===== src/rtl/song_seq_ctrl_pkg.sv =====
// Shared definitions for the song auto-play sequencer: marker codes, FSM states
// and the {note, dur} layout of a song ROM word.
package song_seq_ctrl_pkg;

    localparam int unsigned NOTE_REST = 0;
    localparam int unsigned DUR_END   = 0;

    // Duration sits in the low bits of a ROM word; the note code sits directly above it.
    localparam int unsigned DUR_LSB   = 0;

    typedef enum logic [2:0] {
        S_IDLE,
        S_FETCH,
        S_LOAD,
        S_PLAY,
        S_FIN
    } seq_state_e;

endpackage


===== src/rtl/song_seq_ctrl.sv =====
// Auto-play sequencer: walks a song ROM of {note, dur} entries, holds each note
// for dur beats of tick_en, and drives the tone generator's note code.
module song_seq_ctrl
    import song_seq_ctrl_pkg::*;
#(
    parameter int unsigned NOTE_W = 5,
    parameter int unsigned DUR_W  = 4,
    parameter int unsigned ADDR_W = 6
) (
    input  logic                    clk,
    input  logic                    rst,
    input  logic                    tick_en,
    input  logic                    start,
    input  logic                    stop,
    input  logic                    pause,
    input  logic                    loop_en,
    output logic [ADDR_W-1:0]       rom_addr,
    input  logic [NOTE_W+DUR_W-1:0] rom_data,
    output logic                    div_clr,
    output logic [NOTE_W-1:0]       note_out,
    output logic                    note_valid,
    output logic                    busy,
    output logic                    done
);

    localparam logic [ADDR_W-1:0] ADDR_MAX = '1;

    seq_state_e        state_q;
    logic [ADDR_W-1:0] addr_q;
    logic [NOTE_W-1:0] note_q;
    logic [DUR_W-1:0]  cnt_q;
    logic              valid_q;
    logic              div_clr_q;
    logic              done_q;

    logic [NOTE_W-1:0] rom_note;
    logic [DUR_W-1:0]  rom_dur;
    logic              beat;
    logic              sound;
    logic              song_end;

    assign rom_dur  = rom_data[DUR_LSB +: DUR_W];
    assign rom_note = rom_data[DUR_LSB + DUR_W +: NOTE_W];

    assign beat  = tick_en && !pause;
    assign sound = (note_q != NOTE_W'(NOTE_REST)) && !pause;

    // The last entry of a full ROM ends the song exactly like an explicit end marker.
    assign song_end = ((state_q == S_LOAD) && (rom_dur == DUR_W'(DUR_END)))
                   || ((state_q == S_PLAY) && beat && (cnt_q == DUR_W'(1))
                       && (addr_q == ADDR_MAX));

    always_ff @(posedge clk or posedge rst) begin
        if (rst) begin
            state_q   <= S_IDLE;
            addr_q    <= '0;
            note_q    <= '0;
            cnt_q     <= '0;
            valid_q   <= 1'b0;
            div_clr_q <= 1'b0;
            done_q    <= 1'b0;
        end else begin
            div_clr_q <= 1'b0;
            done_q    <= 1'b0;
            if (stop) begin
                state_q <= S_IDLE;
                note_q  <= '0;
                valid_q <= 1'b0;
            end else if (start) begin
                state_q   <= S_FETCH;
                addr_q    <= '0;
                div_clr_q <= 1'b1;
                note_q    <= '0;
                valid_q   <= 1'b0;
            end else begin
                unique case (state_q)
                    S_IDLE: ;
                    S_FETCH: begin
                        valid_q <= sound;
                        state_q <= S_LOAD;
                    end
                    S_LOAD, S_PLAY: begin
                        valid_q <= sound;
                        if (song_end) begin
                            if (loop_en) begin
                                addr_q  <= '0;
                                state_q <= S_FETCH;
                            end else begin
                                note_q  <= '0;
                                valid_q <= 1'b0;
                                done_q  <= 1'b1;
                                state_q <= S_FIN;
                            end
                        end else if (state_q == S_LOAD) begin
                            note_q  <= rom_note;
                            cnt_q   <= rom_dur;
                            valid_q <= (rom_note != NOTE_W'(NOTE_REST)) && !pause;
                            state_q <= S_PLAY;
                        end else if (beat) begin
                            cnt_q <= cnt_q - DUR_W'(1);
                            if (cnt_q == DUR_W'(1)) begin
                                addr_q  <= addr_q + ADDR_W'(1);
                                state_q <= S_FETCH;
                            end
                        end
                    end
                    S_FIN:   state_q <= S_IDLE;
                    default: state_q <= S_IDLE;
                endcase
            end
        end
    end

    assign rom_addr   = addr_q;
    assign div_clr    = div_clr_q;
    assign note_out   = note_q;
    assign note_valid = valid_q;
    assign busy       = (state_q != S_IDLE);
    assign done       = done_q;

endmodule

===== config.mk =====
export PLATFORM = asap7
export DESIGN_NAME = song_seq_ctrl
export DESIGN_NICKNAME = d
export VERILOG_FILES = /design/src/rtl/song_seq_ctrl_pkg.sv /design/src/rtl/song_seq_ctrl.sv
export SDC_FILE = /design/constraint.sdc
export NUM_CORES = 1
export LEC_CHECK = 0
export BUFFER_PORTS_ARGS = -buffer_cell BUFx2_ASAP7_75t_R
export CAP_MARGIN = 20
export CORE_MARGIN = 2
export CORE_UTILIZATION = 50
export CORNER = TC
export CTS_CLUSTER_SIZE = 24
export DETAILED_ROUTE_END_ITERATION = 10
export HOLD_SLACK_MARGIN = 3.0
export PLACE_DENSITY_LB_ADDON = 0.1
export SLEW_MARGIN = 10
export SYNTH_ARGS = -nofsm -noshare
export SYNTH_HDL_FRONTEND = slang
export SYNTH_SLANG_ARGS = --single-unit
export TNS_END_PERCENT = 30

===== constraint.sdc =====
# times in ps, capacitances in fF
create_clock -name clk -period 540 [get_ports clk]
set_input_delay 0 -clock clk [delete_from_list [all_inputs] [get_ports clk]]
set_output_delay 0 -clock clk [all_outputs]
set_load 5 [all_outputs]

==> flow_summary.json, run 1 <==
{
  "maxClockFrequency_mhz": 3080,
  "ys_types": 27,
  "ff2ff_setup_slack_ps": 216,
  "dp_hpwl_um": 314,
  "drive_above_1_share_pct": 36.5,
  "m3_wirelength_um": 222,
  "r2r_cells": 6,
  "n_antenna_cell": 0,
  "drt_wl_total_um": 435,
  "finalMaxSlewViolations": 0,
  "grt_pass1_wl_um": 697,
  "die-area_um2": 100,
  "slew_headroom_pct": 43.3,
  "r2r_end": "rom_addr[5]",
  "drv_cap": 0,
  "r2r_start": "rom_addr[0]",
  "crit_start": "rom_addr[0]",
  "path_class": "register to register",
  "ctsRootBufferMaster": "BUFx2",
  "io-pin-count": 31,
  "crit_path_end": "rom_addr[5]",
  "finalPower_mw": 0.0923,
  "cp_slowest_cell": "DFFASRHQNx1",
  "ant_nets": 0,
  "wire_per_inst_um": 1.67,
  "clk_latency_ps": 49,
  "grt_usage_pct": 5.32,
  "setup_ws_ps": 216,
  "pre_cts_slack_ps": 223,
  "h-tree-depth": 1,
  "setup_tns_ps": 0,
  "cp.depth": 6,
  "worstPathRequired_ps": 573,
  "fin_skew_ps": 4.40,
  "setup_viol": 0,
  "crit_fanout": 10,
  "ys_seq_area_share_pct": 44.0,
  "path_buf_inv": 0,
  "vias_per_cell": 6.36,
  "min_period_ps": 324,
  "p_per_area_mw_per_mm2": 3720,
  "syn_to_final_growth_pct": 37.0,
  "firstDrtPassIters": 4,
  "via_count": 1661,
  "crit_chain": "OR4x1, OR2x2, OA31x2, OA21x2, OAI22x1, AO221x1",
  "max_stage_delay_ps": 83,
  "drcViolationCount": 0,
  "portBuffers": 30,
  "grt_pass1_vias": 1526,
  "worstSetupStartpointType": "register",
  "rsz0062_at_grt": "false",
  "m2Wirelength_um": 148,
  "cts.path.max_buffers": 2,
  "path_delay_family": "compound AO/OA/AOI/OAI gates",
  "drtIter0Drc": 91,
  "finalHoldViolCount": 0,
  "grt_max_degree": 22,
  "synthCells": 136,
  "end_kind": "register",
  "start_util_pct": 53.7,
  "dr_wl_m4_um": 40,
  "dieHeight_um": 10.0,
  "worst_pin_slew_ps": 181,
  "postCtsSetupRepairBufs": 0,
  "p_leak_nw": 18.0,
  "final_util_pct": 73.6,
  "core-area_um2": 33.7,
  "final_nets": 236,
  "synth_area_per_cell_um2": 0.133,
  "status": "finished clean",
  "clk_pin_slew_ps": 40,
  "hold_class": "primary input to register",
  "cts_tree": "done",
  "vdd_drop_max_mv": 1.25,
  "dieWidth_um": 10.0,
  "cts_made_buffers": 3,
  "synth_area_um2": 18.1,
  "arrival_ps": 357,
  "cts.sinks": 21,
  "finalCritPeriodShare_pct": 60.0,
  "ys_warn_count": 1,
  "place_congestion": 0.515,
  "ys_ff_latch": 21,
  "grt.overflow.total": 0,
  "rows": 21
}
==> how the worst min path moves through the flow <==
stage | endpoint | cells past startpoint | from
floorplan | note_out[0] | 1 | rom_data[4]
global placement | note_out[1] | 2 | rom_data[5]
detailed placement | note_out[2] | 2 | rom_data[6]
CTS | done | 4 | start
global route | done | 4 | start
finish | done | 4 | start
==> cells by family after synthesis <==
kind of cell	synth area share [%]
simple gates	25.6
compound gates	21.8
buf+inv	8.30
flops	44.0
other cells	0.242
==> stage by stage <==
step / hold WS, ps / cell area [um2] / std cells
3_5_place_dp: 25.1 / 22.1 / 225
3_3_place_gp: 24.8 / 22.1 / 225
5_1_grt: 3.64 / 24.8 / 261
4_1_cts: 3.07 / 24.8 / 261
6_report: 4.76 / 24.8 / 261
2_1_floorplan: 6.62 / 19.0 / 156
==> synthesized netlist by cell type <==
library cell	n	share of area (%)
AND2x2	3	1.5
AND2x4	1	0.81
AND3x1	13	6.3
AND4x1	4	2.3
AND5x1	1	0.64
AO21x1	6	2.9
AO221x1	5	4.0
AO22x1	3	2.2
AO32x1	7	4.5
AOI21x1	1	0.64
BUFx2	2	0.81
BUFx3	1	0.48
DFFASRHQNx1	21	44
INVx1	29	7.0
NAND2x1	5	2.4
NOR2x1	6	2.9
OA211x2	2	1.3
OA21x2	3	1.7
OA31x2	1	1.2
OAI21x1	4	2.6
OAI22x1	1	0.81
OR2x2	3	1.5
OR2x6	1	0.97
OR3x1	5	2.4
OR4x1	6	3.4
OR5x1	1	0.64
TIEHIx1	1	0.24
==> worst register-to-register path, stage by stage (launching register included) <==
cell         delay, ps
DFFASRHQNx1         83
OR4x1               51
OR2x2               34
OA31x2              41
OA21x2              36
OAI22x1             27
AO221x1             36
==> area by class of cell <==
cell class / instances / area (um2)
timing repair buffer: 62 / 4.52
clock inverter: 1 / 0.0875
inverter: 29 / 1.27
tap: 42 / 1.22
clock buffer: 3 / 0.219
fill: 173 / 8.89
multi-input combinational: 82 / 8.59
tie: 21 / 0.919
sequential: 21 / 7.96
==> repair_timing <==
item                                   in CTS  in global routing
endpoints found under the hold margin      36                  0
resized for setup                           0                  0
hold buffers                               32                  0
==> cell usage in the layout (no fill, tap or decap), types with 2 or more instances in the layout <==
| cell | n |
|---|---|
| AND2x2 | 3 |
| AND3x1 | 13 |
| AND4x1 | 4 |
| AO21x1 | 6 |
| AO221x1 | 5 |
| AO22x1 | 3 |
| AO32x1 | 7 |
| BUFx2 | 65 |
| DFFASRHQNx1 | 21 |
| INVx1 | 29 |
| NAND2x1 | 5 |
| NOR2x1 | 6 |
| OA211x2 | 2 |
| OA21x2 | 3 |
| OAI21x1 | 4 |
| OR2x2 | 3 |
| OR3x1 | 5 |
| OR4x1 | 6 |
| TIEHIx1 | 21 |
==> state kept, by name, summed over array words and instances, names as in the netlist <==
name	count
cnt_q	4
note_valid	1
div_clr	1
note_out	5
done	1
state_q	3
rom_addr	6
==> power breakdown <==
part,total (mW),internal (mW),leakage (nW),switching [mW]
clock,0.0222,0.00669,0.307,0.0155
combinational,0.0302,0.0152,14.6,0.0150
sequential,0.0399,0.0344,3.12,0.00548
==> metal layers <==
metal | part of all wire [%] | track usage (%) | up-vias
M2 | 34 | 11.1 | 908
M4 | 9.2 | 1.78 | 23
M7 | 0 | 0 | -
M6 | 0 | 0 | 0
M5 | 5.5 | 2.21 | 0
M3 | 51 | 10.8 | 103
M1 | - | - | 627
(Power assumes the default switching activity.)
==> inputs of run 2 (changes only) <==
- ABC_AREA: unset -> 1
- clock period: 540 -> 260 ps (I/O delays scaled with it)
==> flow_summary.json, run 2 <==
{
  "yosysTopAreaCellShare_pct": 32.2,
  "status": "complete, but fails checks",
  "min_period_ps": 291,
  "failed_checks": "setup timing",
  "crit_fanout": 6,
  "core-area_um2": 47.0,
  "crit_chain": "INVx2, NOR3x1, NAND3x1, OAI21x1, BUFx3, NOR2x2, OAI21x1, NAND3x1, NAND2x1",
  "grt_max_degree": 22,
  "synthArstFlopShare_pct": 100,
  "finalMaxSlewViolations": 0,
  "die-area_um2": 122,
  "worstSetupStartpointType": "register",
  "drtIter0Drc": 30,
  "regArea_um2": 7.96,
  "grt_usage_pct": 5.68,
  "cp_slowest_cell": "DFFASRHQNx1",
  "drcViolationCount": 0,
  "h-tree-depth": 1,
  "io-pin-count": 31,
  "ant_nets": 0,
  "ctsRootBufferMaster": "BUFx2",
  "drv_cap": 0,
  "m3_wirelength_um": 269,
  "final_common_cell": "BUFx2",
  "max_stage_delay_ps": 89,
  "cts_tree": "done",
  "post-synth-top-count-cell": "INVx1",
  "ys_ff_latch": 21,
  "clk_pin_slew_ps": 40,
  "start_util_pct": 52.7,
  "arrival_ps": 339,
  "largest_reg_flops": 6,
  "dieWidth_um": 11.0,
  "synth_area_per_cell_um2": 0.130,
  "rows": 25,
  "wire_per_inst_um": 1.49,
  "setup_ws_ps": -31.1,
  "yosys_most_used_dff": "DFFASRHQNx1",
  "ys_warn_count": 1,
  "drt_wl_total_um": 539,
  "finalHoldViolCount": 0,
  "via_count": 1991,
  "drive_above_1_share_pct": 43.4,
  "end_kind": "register",
  "synth_area_um2": 24.8,
  "slew_headroom_pct": 43.2,
  "grt.overflow.total": 0,
  "hold_class": "primary input to register",
  "vias_per_cell": 5.52,
  "p_per_area_mw_per_mm2": 8170,
  "grt_pass1_wl_um": 919,
  "final_cell_mix": "59 x BUFx2, 40 x BUFx3, 29 x INVx1, 22 x NAND2x1",
  "worstPathRequired_ps": 308,
  "firstDrtPassIters": 3,
  "cts_made_buffers": 3,
  "rsz0062_at_grt": "true",
  "cts.path.max_buffers": 2,
  "place_congestion": 0.554,
  "path_class": "register to register",
  "yosys.area.top_type": "DFFASRHQNx1",
  "clk_latency_ps": 49,
  "dr_wl_m4_um": 48,
  "vdd_drop_max_mv": 2.02,
  "p_leak_nw": 30.1,
  "final_util_pct": 75.5,
  "n_antenna_cell": 0,
  "fin_skew_ps": 5.61,
  "finalCritPeriodShare_pct": 112,
  "finalPower_mw": 0.290,
  "yosys-top-cells-area": "DFFASRHQNx1 32%, NAND3x1 9.1%, OAI21x1 8.5%",
  "ys_types": 29,
  "ys_seq_area_share_pct": 32.2,
  "m2Wirelength_um": 204,
  "dieHeight_um": 11.0,
  "multiInputGateArea_um2": 14.7,
  "cts.sinks": 21,
  "grt_pass1_vias": 2037,
  "fillCellCount": 262,
  "synthTopCellsByCount": "29 x INVx1, 23 x NAND2x1, 21 x DFFASRHQNx1",
  "portBuffers": 30,
  "setup_viol": 17,
  "final_nets": 328,
  "synthCells": 191,
  "worst_pin_slew_ps": 182,
  "maxClockFrequency_mhz": 3440,
  "syn_to_final_growth_pct": 43.4,
  "dp_hpwl_um": 426
}
## run 2: cell types whose count changed after synthesis, moves of 6 or more
cell / previous run / this run
NOR2x1: 6 / 15
NAND2x1: 5 / 23
NAND3x1: 0 / 14
NOR3x1: 0 / 8
INVx2: 0 / 6
AO32x1: 7 / 0
OAI21x1: 4 / 18
## run 2: final timing paths
kind	to	cells after the start	slack [ps]	from
min in group asynchronous	note_out[0]	3	9	rst
max	rom_addr[4]	9	-31	state_q[2]
max reg2reg	rom_addr[4]	9	-31	state_q[2]
min	note_out[0]	6	7	rom_data[4]
min reg2reg	note_valid	3	70	note_valid
max in group asynchronous	state_q[0]	3	220	rst
## run 2: cell type report
class / count / share of cell area, %
Tap cell: 50 / 4.11
Multi-Input combinational cell: 128 / 41.5
Inverter: 36 / 4.80
Tie cell: 21 / 2.59
Timing Repair Buffer: 101 / 23.4
Sequential cell: 21 / 22.4
Clock buffer: 4 / 1.19
## run 2: timing repair
item                                   in CTS  in global routing
resized for setup                           3                  0
endpoints found under the hold margin      35                  1
setup buffers                               2                  1
setup endpoints to repair                  17                 17
hold buffers                               25                  1
pin swaps                                   8                  4
## run 2: metal layers
metal	GRT usage, %	share of wire [%]
M2	11.9	38
M3	12.0	50
M4	1.99	8.9
M5	1.51	3.2
M6	0	0
M7	0	0
## run 2: worst max-delay path: cells and delay by family (launching register included)
kind / cells / cell delay, ps
AND/OR/NAND/NOR: 5 / 96
buffers and inverters: 2 / 49
flip-flops: 1 / 89
AO/OA/AOI/OAI: 2 / 55
## run 2: kinds of logic (layout without fill, tap and decap cells)
logic type	after synthesis	after routing	synth area share, %
compound gates	33	33	15.3
xor+xnor	6	6	3.89
buf+inv	41	141	8.42
flops	21	21	32.2
other cells	1	21	0.177
simple gates	89	89	40.0
## run 2: metrics by stage
step,TNS (ps),hold slack (ps),instance area [um2],std cells,setup slack (ps)
after floorplan,-592,-3.63,25.6,211,-37.9
after CTS,-364,3.60,35.3,359,-28.5
after global placement,-404,19.4,32.7,328,-34.5
after detailed placement,-464,19.3,32.7,328,-40.5
final,-374,7.20,35.5,361,-31.1
after global routing,-554,6.20,35.5,361,-41.1
## run 2: power breakdown
group	internal (mW)	switching, mW
registers	0.0810	0.00777
clock network	0.0281	0.0311
logic	0.0693	0.0727
==> inputs of run 3 (changes only) <==
- ABC_AREA: 1 -> unset
- CORE_UTILIZATION: 50 -> 49
==> flow_summary.json, run 3 (synthesis results as in run 1) <==
{
  "status": "complete, but fails checks",
  "failed_checks": "setup timing",
  "finalMaxSlewViolations": 0,
  "grt_max_degree": 22,
  "hold_class": "primary input to register",
  "finalHoldViolCount": 0,
  "drive_above_1_share_pct": 43.2,
  "path_buf_inv": 2,
  "crit_fanout": 5,
  "via_count": 1738,
  "cp_slowest_cell": "DFFASRHQNx1",
  "dp_cells": 243,
  "rows": 21,
  "setup_ws_ps": -36.3,
  "drcViolationCount": 0,
  "wire_per_inst_um": 1.67,
  "h-tree-depth": 1,
  "path_class": "register to register",
  "cts.path.max_buffers": 2,
  "end_kind": "register",
  "n_antenna_cell": 0,
  "drtIter0Drc": 42,
  "clk_pin_slew_ps": 36,
  "grt_pass1_vias": 1541,
  "finalCritPeriodShare_pct": 114,
  "dieWidth_um": 10.1,
  "cts.sinks": 21,
  "ctsRootBufferMaster": "BUFx2",
  "grt_pass1_wl_um": 740,
  "cts_made_buffers": 3,
  "syn_to_final_growth_pct": 47.5,
  "final_cell_mix": "62 x BUFx2, 29 x INVx1, 21 x DFFASRHQNx1, 21 x TIEHIx1, 18 x BUFx3",
  "drv_cap": 0,
  "max_stage_delay_ps": 76,
  "worst_pin_slew_ps": 178,
  "drt_wl_total_um": 463,
  "worstPathRequired_ps": 294,
  "final_common_cell": "BUFx2",
  "arrival_ps": 330,
  "vdd_drop_max_mv": 2.94,
  "ant_nets": 0,
  "fillCellCount": 176,
  "grt.overflow.total": 0,
  "slew_headroom_pct": 44.5,
  "grt_usage_pct": 5.63,
  "final_nets": 253,
  "setup_viol": 20,
  "maxClockFrequency_mhz": 3370,
  "clk_latency_ps": 48,
  "dp_hpwl_um": 336,
  "rsz0062_at_grt": "true",
  "io-pin-count": 31,
  "p_per_area_mw_per_mm2": 8130,
  "portBuffers": 30,
  "core-area_um2": 34.0,
  "dieHeight_um": 10.1,
  "cts_tree": "done",
  "hold_ws_ps": 5.06,
  "vias_per_cell": 6.25,
  "firstDrtPassIters": 2,
  "worstSetupStartpointType": "register",
  "die-area_um2": 102,
  "crit_chain": "INVx1, OR5x1, OA31x2, BUFx6f, AND4x2, OR2x2, OA21x2",
  "start_util_pct": 53.2,
  "fin_cells": 278,
  "finalPower_mw": 0.217,
  "largest_reg_flops": 6,
  "path_delay_family": "simple AND/OR/NAND/NOR gates",
  "p_leak_nw": 21.8,
  "min_period_ps": 296,
  "fin_skew_ps": 4.52,
  "place_congestion": 0.516
}
-- run 3: cell types whose count changed in the layout (fill, tap and decap cells not counted), moves of 5 or more --
cell	previous run	this run
NAND2x2	5	0
NAND3x1	14	0
OAI21x1	18	4
AO32x1	0	7
INVx2	5	0
NAND2x1	22	5
BUFx3	40	18
NOR2x1	15	4
OR4x1	1	6
AO221x1	0	5
NOR3x1	8	0
-- run 3: layer usage --
metal  vias to the layer above  global-route usage (%)  routed length (um)
M7                           -                       0                   0
M1                         661                       -                   -
M5                           0                    1.24                  14
M6                           0                       0                   0
M3                         141                    12.0                 242
M4                          23                    2.65                  52
M2                         913                    11.3                 153
-- run 3: worst paths after layout --
kind,start,endpoint,slack [ps],cells after the start
worst min-delay path,rom_data[2],cnt_q[2],5,4
worst max-delay path,cnt_q[1],rom_addr[0],-36,7
worst max register to register,cnt_q[1],rom_addr[0],-36,7
worst min register to register,note_valid,note_valid,70,2
min in group asynchronous,rst,rom_addr[1],7,3
max in group asynchronous,rst,cnt_q[1],222,3
-- run 3: worst reg2reg max path: stages (launching register included) --
cell and delay [ps]:
DFFASRHQNx1 76, INVx1 19, OR5x1 33, OA31x2 44, BUFx6f 23, AND4x2 43
OR2x2 24, OA21x2 20
-- run 3: report_power, final --
part / switching [mW] / internal [mW]
logic: 0.0401 / 0.0409
clock network: 0.0299 / 0.0280
registers: 0.00664 / 0.0715
total: 0.0766 / 0.140
-- run 3: per-stage QoR --
| step | area [um2] | worst slack, ps | TNS [ps] | util, % |
|---|---|---|---|---|
| 2_1_floorplan | 19.0 | -36.8 | -433 | - |
| 3_3_place_gp | 23.7 | -26.9 | -325 | 69.8 |
| 3_5_place_dp | 23.7 | -31.5 | -412 | 69.8 |
| 4_1_cts | 26.6 | -32.2 | -396 | 78.2 |
| 5_1_grt | 26.7 | -40.0 | -575 | 78.5 |
| 6_report | 26.7 | -36.3 | -476 | 78.5 |
-- run 3: cell type report --
type	count	area, um2	share of cell area (%)
multi-input cells	82	8.75	32.8
flip-flops and latches	21	7.96	29.8
repair buffers	79	6.14	23.0
inverters	29	1.27	4.75
well taps	42	1.22	4.59
tie cells	21	0.919	3.44
clock buffers	4	0.423	1.58
-- run 3: repair_timing --
action / 4_1_cts / 5_1_grt
endpoints found under the setup margin: 19 / 20
setup buffers: 1 / 1
hold endpoints to repair: 36 / 0
hold buffers: 29 / 0
pin swaps: 7 / 4
gates resized for setup: 6 / 1
